## src/rtl/phase_steer_filter_pkg.sv

```systemverilog
// ---------------------------------------------------------------------------
// phase_steer_pkg
// Shared types and constants for the beacon phase steering filter.
//   steer_state_e : steering FSM encoding (IDLE=0, ACQ=1, TRACK=2, HOLD=3)
//   PHASE_W       : width of the detector's unsigned phase magnitude
//   SPHASE_W      : width of a signed phase sample (magnitude + sign)
//   signed_phase(): converts magnitude + lead direction into a signed sample
// ---------------------------------------------------------------------------
package phase_steer_pkg;

  localparam int PHASE_W  = 16;
  localparam int SPHASE_W = 17;

  typedef enum logic [1:0] {
    ST_IDLE  = 2'd0,
    ST_ACQ   = 2'd1,
    ST_TRACK = 2'd2,
    ST_HOLD  = 2'd3
  } steer_state_e;

  // Left channel leading is the positive direction; the extra bit keeps
  // -65535 representable without wrap.
  function automatic logic signed [SPHASE_W-1:0] signed_phase(
    input logic [PHASE_W-1:0] mag,
    input logic               left_first
  );
    logic signed [SPHASE_W-1:0] ext;
    ext = $signed({1'b0, mag});
    return left_first ? ext : -ext;
  endfunction

endpackage

```

## src/rtl/phase_steer_filter_sample_tick_gen.sv

```systemverilog
// ---------------------------------------------------------------------------
// sample_tick_gen
// Free-running divider producing a one-cycle sample tick every SAMPLE_DIV
// clocks. The tick is high while the counter sits at SAMPLE_DIV-1.
//   CLK  : system clock, rising edge
//   nRST : asynchronous active-low reset (counter returns to 0)
//   tick : one-cycle sample strobe
// ---------------------------------------------------------------------------
module sample_tick_gen #(
  parameter int SAMPLE_DIV = 10000
) (
  input  logic CLK,
  input  logic nRST,
  output logic tick
);

  localparam int CNT_W = (SAMPLE_DIV > 1) ? $clog2(SAMPLE_DIV) : 1;
  localparam logic [CNT_W-1:0] CNT_LAST = CNT_W'(SAMPLE_DIV - 1);

  logic [CNT_W-1:0] cnt_q, cnt_d;

  always_comb begin
    cnt_d = cnt_q + CNT_W'(1);
    if (cnt_q == CNT_LAST) begin
      cnt_d = '0;
    end
  end

  always_ff @(posedge CLK or negedge nRST) begin
    if (!nRST) begin
      cnt_q <= '0;
    end else begin
      cnt_q <= cnt_d;
    end
  end

  assign tick = (cnt_q == CNT_LAST);

endmodule

```

## src/rtl/phase_steer_filter.sv

```systemverilog
// ---------------------------------------------------------------------------
// phase_steer_filter
// Turns the 19 kHz beacon phase detector output into a steering decision.
// Samples the detector on a divided tick, averages 2^AVG_LOG2 signed samples,
// and classifies the average against a symmetric deadband. Short signal
// dropouts hold the last decision; LOSS_HOLD consecutive misses drop it.
//   CLK          : system clock, rising edge
//   nRST         : asynchronous active-low reset
//   PhaseOUT     : unsigned phase magnitude from the detector
//   LeftFirst    : 1 = left channel leads (positive phase)
//   SignalDetect : 1 = detector sees a valid beacon
//   SteerAvg     : signed windowed average phase
//   TurnLeft     : SteerAvg > +DEADBAND
//   TurnRight    : SteerAvg < -DEADBAND
//   OnTarget     : |SteerAvg| <= DEADBAND while SteerValid
//   SteerValid   : high in TRACK and HOLD
//   SteerStrobe  : one-cycle pulse on each new SteerAvg
// ---------------------------------------------------------------------------
module phase_steer_filter
  import phase_steer_pkg::*;
#(
  parameter int SAMPLE_DIV = 10000,
  parameter int AVG_LOG2   = 3,
  parameter int DEADBAND   = 16,
  parameter int LOSS_HOLD  = 4
) (
  input  logic                       CLK,
  input  logic                       nRST,
  input  logic [PHASE_W-1:0]         PhaseOUT,
  input  logic                       LeftFirst,
  input  logic                       SignalDetect,
  output logic signed [SPHASE_W-1:0] SteerAvg,
  output logic                       TurnLeft,
  output logic                       TurnRight,
  output logic                       OnTarget,
  output logic                       SteerValid,
  output logic                       SteerStrobe
);

  // Accumulator carries AVG_LOG2 guard bits so a full window never overflows.
  localparam int ACC_W  = SPHASE_W + AVG_LOG2;
  localparam int MISS_W = $clog2(LOSS_HOLD + 1);

  localparam logic [AVG_LOG2-1:0]        CNT_LAST  = '1;
  localparam logic [MISS_W-1:0]          MISS_LAST = MISS_W'(LOSS_HOLD - 1);
  localparam logic signed [SPHASE_W-1:0] DB_POS    = SPHASE_W'(DEADBAND);
  localparam logic signed [SPHASE_W-1:0] DB_NEG    = -DB_POS;

  // Window mean with floor rounding: arithmetic shift rounds toward -inf.
  // The mean of SPHASE_W-bit samples always fits back into SPHASE_W bits.
  function automatic logic signed [SPHASE_W-1:0] window_avg(
    input logic signed [ACC_W-1:0] sum
  );
    logic signed [ACC_W-1:0] shifted;
    shifted = sum >>> AVG_LOG2;
    return shifted[SPHASE_W-1:0];
  endfunction

  logic tick;

  sample_tick_gen #(
    .SAMPLE_DIV(SAMPLE_DIV)
  ) u_tick (
    .CLK (CLK),
    .nRST(nRST),
    .tick(tick)
  );

  steer_state_e               state_q, state_d;
  logic signed [ACC_W-1:0]    acc_q, acc_d;
  logic [AVG_LOG2-1:0]        cnt_q, cnt_d;
  logic [MISS_W-1:0]          miss_q, miss_d;
  logic signed [SPHASE_W-1:0] avg_q, avg_d;
  logic                       left_q, left_d;
  logic                       right_q, right_d;
  logic                       on_q, on_d;
  logic                       valid_q, valid_d;
  logic                       strobe_q, strobe_d;

  logic signed [SPHASE_W-1:0] sample;
  logic signed [ACC_W-1:0]    sample_ext;
  logic signed [ACC_W-1:0]    acc_sum;
  logic signed [SPHASE_W-1:0] avg_new;

  assign sample     = signed_phase(PhaseOUT, LeftFirst);
  assign sample_ext = {{AVG_LOG2{sample[SPHASE_W-1]}}, sample};
  assign acc_sum    = acc_q + sample_ext;
  assign avg_new    = window_avg(acc_sum);

  always_comb begin
    state_d  = state_q;
    acc_d    = acc_q;
    cnt_d    = cnt_q;
    miss_d   = miss_q;
    avg_d    = avg_q;
    left_d   = left_q;
    right_d  = right_q;
    on_d     = on_q;
    valid_d  = valid_q;
    strobe_d = 1'b0;

    if (tick) begin
      case (state_q)
        ST_IDLE: begin
          if (SignalDetect) begin
            state_d = ST_ACQ;
            acc_d   = sample_ext;
            cnt_d   = AVG_LOG2'(1);
          end
        end

        ST_ACQ, ST_TRACK: begin
          if (SignalDetect) begin
            if (cnt_q == CNT_LAST) begin
              // Last sample of the window: publish and restart the window.
              state_d  = ST_TRACK;
              valid_d  = 1'b1;
              avg_d    = avg_new;
              left_d   = (avg_new > DB_POS);
              right_d  = (avg_new < DB_NEG);
              on_d     = !(avg_new > DB_POS) && !(avg_new < DB_NEG);
              strobe_d = 1'b1;
              acc_d    = '0;
              cnt_d    = '0;
            end else begin
              acc_d = acc_sum;
              cnt_d = cnt_q + AVG_LOG2'(1);
            end
          end else begin
            // A dropout discards any partial window.
            acc_d = '0;
            cnt_d = '0;
            if (state_q == ST_TRACK) begin
              state_d = ST_HOLD;
              miss_d  = MISS_W'(1);
            end else begin
              state_d = ST_IDLE;
            end
          end
        end

        ST_HOLD: begin
          if (SignalDetect) begin
            state_d = ST_TRACK;
            miss_d  = '0;
            acc_d   = sample_ext;
            cnt_d   = AVG_LOG2'(1);
          end else if (miss_q == MISS_LAST) begin
            state_d = ST_IDLE;
            miss_d  = '0;
            avg_d   = '0;
            left_d  = 1'b0;
            right_d = 1'b0;
            on_d    = 1'b0;
            valid_d = 1'b0;
          end else begin
            miss_d = miss_q + MISS_W'(1);
          end
        end

        default: begin
          state_d = ST_IDLE;
        end
      endcase
    end
  end

  always_ff @(posedge CLK or negedge nRST) begin
    if (!nRST) begin
      state_q  <= ST_IDLE;
      acc_q    <= '0;
      cnt_q    <= '0;
      miss_q   <= '0;
      avg_q    <= '0;
      left_q   <= 1'b0;
      right_q  <= 1'b0;
      on_q     <= 1'b0;
      valid_q  <= 1'b0;
      strobe_q <= 1'b0;
    end else begin
      state_q  <= state_d;
      acc_q    <= acc_d;
      cnt_q    <= cnt_d;
      miss_q   <= miss_d;
      avg_q    <= avg_d;
      left_q   <= left_d;
      right_q  <= right_d;
      on_q     <= on_d;
      valid_q  <= valid_d;
      strobe_q <= strobe_d;
    end
  end

  assign SteerAvg    = avg_q;
  assign TurnLeft    = left_q;
  assign TurnRight   = right_q;
  assign OnTarget    = on_q;
  assign SteerValid  = valid_q;
  assign SteerStrobe = strobe_q;

endmodule

```

## config.mk

```make
export PLATFORM = asap7
export DESIGN_NAME = phase_steer_filter
export DESIGN_NICKNAME = d
export VERILOG_FILES = /design/src/rtl/phase_steer_filter_pkg.sv /design/src/rtl/phase_steer_filter_sample_tick_gen.sv /design/src/rtl/phase_steer_filter.sv
export SDC_FILE = /design/constraint.sdc
export NUM_CORES = 1
export LEC_CHECK = 0
export BUFFER_PORTS_ARGS = -buffer_cell BUFx4_ASAP7_75t_R
export CAP_MARGIN = 20
export CORE_MARGIN = 1
export CORE_UTILIZATION = 51
export CORNER = TC
export CTS_CLUSTER_SIZE = 10
export DETAILED_ROUTE_END_ITERATION = 8
export GPL_TIMING_DRIVEN = 0
export PLACE_DENSITY_LB_ADDON = 0.2
export SYNTH_ARGS = -nofsm -noshare
export SYNTH_HDL_FRONTEND = slang
export SYNTH_SLANG_ARGS = --single-unit
```

## constraint.sdc

```tcl
# times in ps, capacitances in fF
create_clock -name CLK -period 730 [get_ports CLK]
set_input_delay 73 -clock CLK [delete_from_list [all_inputs] [get_ports CLK]]
set_output_delay 73 -clock CLK [all_outputs]
set_load 2 [all_outputs]
```

==> results of run 1 <==
## routing by layer
| metal | wire, um | vias up |
|---|---|---|
| M7 | 0 | - |
| M5 | 28 | 0 |
| M2 | 658 | 3417 |
| M4 | 118 | 25 |
| M3 | 829 | 301 |
| M1 | - | 2254 |
| M6 | 0 | 0 |
## cells by family (layout without fill, tap and decap cells)
logic type | count (synthesis) | after routing | share of synthesized area
fa+ha+maj | 7 | 7 | 0.01311
simple gates | 187 | 187 | 0.2242
buf+inv | 87 | 138 | 0.06431
other cells | 1 | 64 | 0.0005389
xor+xnor | 57 | 57 | 0.1137
compound gates | 182 | 182 | 0.2853
flops | 64 | 64 | 0.2989
## synthesized netlist by cell type, types with 6 or more instances
master	number
XOR2x2	13
AO21x1	35
XNOR2x2	38
OAI22x1	16
AND3x1	16
OA31x2	9
OR5x1	13
XNOR2x1	6
AOI21x1	22
NOR3x1	8
OR4x1	20
AND2x2	23
NAND2x1	20
INVx1	59
DFFASRHQNx1	64
OA211x2	17
BUFx2	19
OR3x1	29
OAI21x1	22
OA21x2	29
AO221x1	7
NOR2x1	24
OR2x2	18
AND4x1	10
## sequential cells by signal (all words and copies together) (netlist names)
register      count
OnTarget          1
SteerAvg         17
SteerStrobe       1
SteerValid        1
TurnLeft          1
TurnRight         1
acc_q            20
cnt_q             3
miss_q            3
state_q           2
u_tick.cnt_q     14
## how the worst max path moves through the flow
stage	start	end	slack, ps	cells after the start
after global placement	LeftFirst	OnTarget$_DFFE_PN0P_	-13	17
final	LeftFirst	OnTarget$_DFFE_PN0P_	52	17
after detailed placement	LeftFirst	OnTarget$_DFFE_PN0P_	-18	17
after floorplan	LeftFirst	OnTarget$_DFFE_PN0P_	64	16
after global routing	LeftFirst	OnTarget$_DFFE_PN0P_	38	17
after CTS	LeftFirst	OnTarget$_DFFE_PN0P_	53	17
## layout make-up
class	instances	area, sq um
Fill cell	871	64.18
Timing Repair Buffer	35	3.572
Tap cell	92	2.683
Clock inverter	3	0.2624
Clock buffer	13	1.648
Tie cell	64	2.799
Multi-Input combinational cell	433	51.64
Buffer	28	2.639
Sequential cell	64	24.26
Inverter	59	2.581
## worst max-delay path, delay by kind of cell
kind / cells / cell delay, ps
xor+xnor: 1 / 40
simple gates: 6 / 223
compound gates: 5 / 162
fa+ha+maj: 2 / 129
buf+inv: 3 / 86
## power by group
group | internal [mW] | switching (mW) | total (mW)
clock network | 0.0434 | 0.0389 | 0.0823
registers | 0.0776 | 0.00135 | 0.0790
logic | 0.0407 | 0.0519 | 0.0926
## stage by stage
step	hold WS [ps]	setup TNS (ps)	worst slack (ps)	area (sq um)
after floorplan	51.84	0	63.93	83.92
after global placement	56.31	-16.72	-13.16	90.18
after detailed placement	57.09	-28.19	-18.32	90.18
after CTS	35.18	0	53.34	92.09
after global routing	28.43	0	37.72	92.09
final	29.46	0	52.46	92.09
==> flow_metrics.tcl, run 1 <==
set metrics [dict create \
    syn_avg_cell_area_sq_um 0.1387 \
    row_count 46 \
    critPathSlowestCell "FAx1" \
    skew_ps 4.884 \
    grtUsagem3 0.1973 \
    synth.distinct_cells 45 \
    m4_usage 0.01832 \
    root_buffer "BUFx4" \
    place_congestion 0.5774 \
    grt_use_m2 0.2269 \
    drive_above_1_share 0.3634 \
    final_cell_mix "DFFASRHQNx1, TIEHIx1, INVx1, BUFx4, XNOR2x2" \
    cts_htree_levels 3 \
    start_util 0.5194 \
    status "finished, final reports clean" \
    die_y_um 14.62 \
    cp.required_ps 773 \
    die-area_sq_um 213.6 \
    synthArstFlopShare 1.000 \
    io_pins 42 \
    crit_type "input port to flop" \
    power.density_nw_per_um2 2758 \
    setup_viol 0 \
    final_cells 791 \
    cts_setup_buffers 0 \
    chipWidth_um 14.62 \
    drv_slew 0 \
    critPathMaxFanout 10 \
    place_inst 775 \
    clockBufferDepth 2 \
    rsz0062_at_grt "false" \
    via_per_inst 7.582 \
    drt_wl_total_um 1634 \
    finalHoldViolCount 0 \
    synth_top_flop_cell "DFFASRHQNx1" \
    cp.arrival_ps 720 \
    synthTopCellsByArea "DFFASRHQNx1, XNOR2x2, AO21x1" \
    grt_pass1_vias 5452 \
    drc_errors 0 \
    worstPathCellList "BUFx4, INVx1, BUFx2, AND2x2, XNOR2x2, FAx1, FAx1, AND4x1, OA33x2, OA211x2, OA31x2, AND4x1, OR5x1, OR2x2, OR5x1, OA33x2, OAI21x1" \
    rr_startpoint "acc_q[0]$_DFFE_PN0P_" \
    r2r-end "OnTarget$_DFFE_PN0P_" \
    worstMarginPinSlew_ps 184.5 \
    n_antenna_cell 0 \
    cp-start-kind "input port" \
    hp-class "input port to async pin" \
    dr.pass1.iters 4 \
    fin_util 0.5893 \
    insertion_delay_ps 64 \
    period_needed_ps 677.5 \
    path_clk_slew_ps 23 \
    area_delta_synth_final_pct 13.45 \
    synth_top_area_share 0.2989 \
    endpoint_kind "flop" \
    grt_max_degree 65 \
    ant_nets 0 \
    vias 5997 \
    fmax_mhz 1476 \
    yosysWarnings 1 \
    syn_area_sq_um 81.17 \
    ir_drop_v 0.0006936 \
    cts_resized 0 \
    cap_violations 0 \
    gr-usage-all-layers 0.09625 \
    power.total_uw 253.9 \
    min_period_over_period 0.9281 \
    r2r_setup_slack_ps 127 \
    portBuffers 35 \
    grt_pass1_wl_um 2677 \
    overflow 0 \
    cts-hold-fix-buffers 0 \
    yosysSeqAreaShare 0.2989 \
    busiest_layer "M2" \
    cts_sinks 64 \
    cts_tree "done" \
    slowest_delay_ps 66 \
    wire_per_inst_um 2.066 \
    cts_buffers 9 \
    hpwlAfterDp_um 1302 \
    r2r_cells 14 \
    netlist_instances 585 \
    synth_area_leader_cell "DFFASRHQNx1" \
    drtIter0Drc 138 \
    core_sq_um 156.3 \
    relSlewSlack 0.4233 \
    yosys_register_bits 64 \
    final_nets 716 \
    leakage_nw 75.33 \
]
Power figures use the tool's default switching activity.
==> run 2: changes to the inputs <==
REMOVE_ABC_BUFFERS = 1   (was not set)
TNS_END_PERCENT = 10   (was not set)
==> flow_metrics.tcl, run 2 (same netlist as run 1, synthesis figures left out) <==
set metrics [dict create \
    status "finished, final reports clean" \
    cts_tree "done" \
    wire_per_inst_um 2.143 \
    rr_startpoint "acc_q[0]$_DFFE_PN0P_" \
    critPathMaxFanout 22 \
    hpwlAfterDp_um 1242 \
    power_frac_comb 0.367 \
    row_count 46 \
    path_clk_slew_ps 21 \
    m4_length_um 133 \
    cp-start-kind "input port" \
    chipWidth_um 14.62 \
    pwr-share-seq 0.324 \
    grt_pass1_wl_um 2682 \
    rsz0062_at_grt "false" \
    final_cell_mix "DFFASRHQNx1, TIEHIx1, INVx1, BUFx4, XNOR2x2" \
    r2r_cells 14 \
    leakage_nw 71.33 \
    worstMarginPinSlew_ps 204.8 \
    drv_slew 0 \
    p_int_uw 153.1 \
    p_switching_uw 92.65 \
    via_per_inst 7.737 \
    io_pins 42 \
    ant_nets 0 \
    root_buffer "BUFx4" \
    grt_pass1_vias 5540 \
    cts-hold-fix-buffers 0 \
    grt_max_degree 65 \
    insertion_delay_ps 63 \
    r2r-end "OnTarget$_DFFE_PN0P_" \
    clockBufferDepth 2 \
    place_area_sq_um 88.15 \
    cts_sinks 64 \
    final_nets 694 \
    dr.pass1.iters 4 \
    min_period_over_period 0.9410 \
    die-area_sq_um 213.6 \
    place_congestion 0.5510 \
    clockPowerShare 0.309 \
    portBuffers 41 \
    wl_m3_um 835 \
    n_antenna_cell 0 \
    p_sw_frac 0.3770 \
    die_y_um 14.62 \
    relSlewSlack 0.3600 \
    drtIter0Drc 154 \
    cts_buffers 9 \
    regMostFlops "acc_q" \
    area_delta_synth_final_pct 10.71 \
    overflow 0 \
    vias 5950 \
    cts_htree_levels 3 \
    hp-class "input port to async pin" \
    start_util 0.5194 \
    endpoint_kind "flop" \
    cap_violations 0 \
    r2r_setup_slack_ps 126 \
    routed.top_layer "M5" \
    fmax_mhz 1456 \
    crit_type "input port to flop" \
    period_needed_ps 687.0 \
    tns_ps 0 \
    finalHoldViolCount 0 \
    setup_viol 0 \
    cp.required_ps 772 \
    drive_above_1_share 0.3442 \
    final_cells 769 \
    place_inst 753 \
    ir_drop_v 0.0007719 \
    fin_area_sq_um 89.86 \
    cp.arrival_ps 729 \
    core_sq_um 156.3 \
    largest_reg_flops 20 \
    gr-usage-all-layers 0.09683 \
    drc_errors 0 \
    drt_wl_total_um 1648 \
    power.density_nw_per_um2 2735 \
    wl_m2_um 638 \
    skew_ps 4.424 \
]
==> run 2: what timing repair did <==
action	CTS	global route
setup buffers	0	0
setup endpoints to repair	0	3
resized for setup	0	1
==> run 2: worst max-delay path, stage by stage <==
cell and delay (ps):
BUFx4 36, INVx2 52, AND2x2 33, XNOR2x2 39
FAx1 61, FAx1 66, AND4x1 34, OA33x2 41
OA211x2 35, OA31x2 33, AND4x1 22, OR5x1 60
OR2x2 32, OR5x1 47, OA33x2 43, OAI21x1 9
==> run 2: worst max path at each step <==
stage / endpoint / start / cells past startpoint / slack [ps]
3_3_place_gp: OnTarget$_DFFE_PN0P_ / LeftFirst / 16 / -62
3_5_place_dp: OnTarget$_DFFE_PN0P_ / LeftFirst / 16 / -65
2_1_floorplan: OnTarget$_DFFE_PN0P_ / LeftFirst / 15 / 35
5_1_grt: OnTarget$_DFFE_PN0P_ / LeftFirst / 16 / 29
4_1_cts: OnTarget$_DFFE_PN0P_ / LeftFirst / 16 / 4
6_report: OnTarget$_DFFE_PN0P_ / LeftFirst / 16 / 43
==> run 2: metrics by stage <==
| step | total power [mW] | utilization | hold slack [ps] | setup slack (ps) |
|---|---|---|---|---|
| after floorplan | 0.1552 | - | 51.84 | 34.75 |
| after global placement | 0.1706 | 0.5641 | 56.36 | -61.71 |
| after detailed placement | 0.1716 | 0.5641 | 57.06 | -65.19 |
| after CTS | 0.2466 | 0.5749 | 39.22 | 3.776 |
| after global routing | 0.2548 | 0.5750 | 36.15 | 29.37 |
| final | 0.2458 | 0.5750 | 35.00 | 43.05 |
==> run 2: metal layers <==
metal	global-route usage	vias to the layer above
M2	0.2285	3387
M5	0.02553	0
M7	0	-
M3	0.1971	313
M1	-	2211
M4	0.01907	39
M6	0	0
==> run 2: layout make-up <==
class	instances	area [sq um]
clock buffer	12	1.371
timing repair buffer	41	4.184
fill	862	66.41
sequential	64	24.26
multi-input combinational	433	51.64
clock inverter	4	0.3208
inverter	59	2.595
tie	64	2.799
tap	92	2.683
==> run 2: power by group through the flow <==
stage | sequential (mW) | clock [mW] | combinational (mW)
floorplan | 0.0818 | 0 | 0.0734
global placement | 0.0821 | 0 | 0.0885
detailed placement | 0.0821 | 0 | 0.0894
CTS | 0.0797 | 0.0772 | 0.0897
global route | 0.0798 | 0.0812 | 0.0939
finish | 0.0797 | 0.0759 | 0.0902
==> run 3: changes to the inputs <==
RECOVER_POWER = 25   (was not set)
==> flow_metrics.tcl, run 3 (same netlist as run 1, synthesis figures left out) <==
set metrics [dict create \
    drtIter0Drc 154 \
    critPathMaxFanout 22 \
    status "finished, final reports clean" \
    cts_sinks 64 \
    wire_per_inst_um 2.143 \
    crit_type "input port to flop" \
    grt_pass1_vias 5540 \
    fin_ws_ps 43.05 \
    cts_buffers 9 \
    drive_above_1_share 0.3442 \
    hpwlAfterDp_um 1242 \
    core_sq_um 156.3 \
    period_needed_ps 687.0 \
    final_nets 694 \
    grt_pass1_wl_um 2682 \
    cts_tree "done" \
    start_util 0.5194 \
    final_cells 769 \
    drt_wl_total_um 1648 \
    cts_htree_levels 3 \
    place_inst 753 \
    clockBufferDepth 2 \
    rsz0062_at_grt "false" \
    cp.required_ps 772 \
    chipWidth_um 14.62 \
    skew_ps 4.424 \
    fmax_mhz 1456 \
    fin_util 0.5748 \
    dr.pass1.iters 4 \
    grt_max_degree 65 \
    m4_usage 0.01907 \
    final_cell_mix "DFFASRHQNx1, TIEHIx1, INVx1, BUFx4, XNOR2x2" \
    hp-class "input port to flop" \
    grt_use_m2 0.2285 \
    cp-start-kind "input port" \
    grtUsagem3 0.1971 \
    leakage_nw 71.28 \
    die-area_sq_um 213.6 \
    overflow 0 \
    io_pins 42 \
    cts_setup_buffers 0 \
    root_buffer "BUFx4" \
    busiest_layer "M2" \
    finalHoldViolCount 0 \
    path_clk_slew_ps 23 \
    min_period_over_period 0.9410 \
    n_antenna_cell 0 \
    setup_viol 0 \
    ir_drop_v 0.0007721 \
    vias 5950 \
    relSlewSlack 0.08511 \
    die_y_um 14.62 \
    row_count 46 \
    insertion_delay_ps 63 \
    worstMarginPinSlew_ps 292.8 \
    regMostFlops "acc_q" \
    place_congestion 0.5510 \
    drc_errors 0 \
    largest_reg_flops 20 \
    cap_violations 0 \
    area_delta_synth_final_pct 10.67 \
    portBuffers 41 \
    power.density_nw_per_um2 2737 \
    drv_slew 0 \
    via_per_inst 7.737 \
    cp.arrival_ps 729 \
    endpoint_kind "flop" \
    ant_nets 0 \
    dp_worst_setup_slack_ps -65.19 \
    gr-usage-all-layers 0.09683 \
]
## run 3: stage by stage
stage,power (mW),area [sq um],setup TNS [ps],hold slack [ps]
4_1_cts,0.2466,89.84,0,39.22
3_5_place_dp,0.1716,88.15,-208.4,57.06
3_3_place_gp,0.1706,88.15,-192.5,56.36
6_report,0.2458,89.83,0,43.66
5_1_grt,0.2549,89.83,0,39.72
2_1_floorplan,0.1552,81.28,0,51.84
## run 3: path summary, 6_finish.rpt
path	start	to	slack, ps	cells past startpoint
hold / removal	SignalDetect	SteerStrobe$_DFF_PN0_	44	2
hold reg to reg	SteerAvg[16]$_DFFE_PN0P_	SteerAvg[16]$_DFFE_PN0P_	57	1
setup reg to reg	acc_q[0]$_DFFE_PN0P_	OnTarget$_DFFE_PN0P_	126	14
max in group asynchronous	nRST	acc_q[11]$_DFFE_PN0P_	603	1
min in group asynchronous	nRST	u_tick.cnt_q[3]$_DFF_PN0_	67	1
setup / recovery	LeftFirst	OnTarget$_DFFE_PN0P_	43	16
## run 3: power by group
part | leakage (nW) | switching [mW] | internal, mW
sequential | 11.6 | 0.00207 | 0.0777
combinational | 57.6 | 0.0509 | 0.0392
clock | 2.05 | 0.0397 | 0.0362
total | 71.3 | 0.0927 | 0.153
## run 3: layout make-up
| type | instances | area [sq um] |
|---|---|---|
| Clock buffer | 12 | 1.371 |
| Clock inverter | 4 | 0.3208 |
| Fill cell | 863 | 66.44 |
| Inverter | 59 | 2.595 |
| Multi-Input combinational cell | 433 | 51.64 |
| Sequential cell | 64 | 24.26 |
| Tap cell | 92 | 2.683 |
| Tie cell | 64 | 2.799 |
| Timing Repair Buffer | 41 | 4.155 |
## run 3: metal layers
layer	vias up	part of all wire	wire (um)
M3	313	0.51	835
M1	2211	-	-
M6	0	0	0
M2	3387	0.39	638
M7	-	0	0
M4	39	0.081	133
M5	0	0.024	40
## run 3: what timing repair did
| item | in CTS | in global routing |
|---|---|---|
| setup endpoints to repair | 0 | 3 |
| hold buffers | 0 | 0 |
| resized for setup | 0 | 1 |
| hold endpoints to repair | 0 | 0 |
## run 3: critical path, stage by stage
cell and delay [ps]:
BUFx4 36, INVx2 52, AND2x2 33, XNOR2x2 39, FAx1 61, FAx1 66
AND4x1 34, OA33x2 41, OA211x2 35, OA31x2 33, AND4x1 22, OR5x1 60
OR2x2 32, OR5x1 47, OA33x2 43, OAI21x1 9
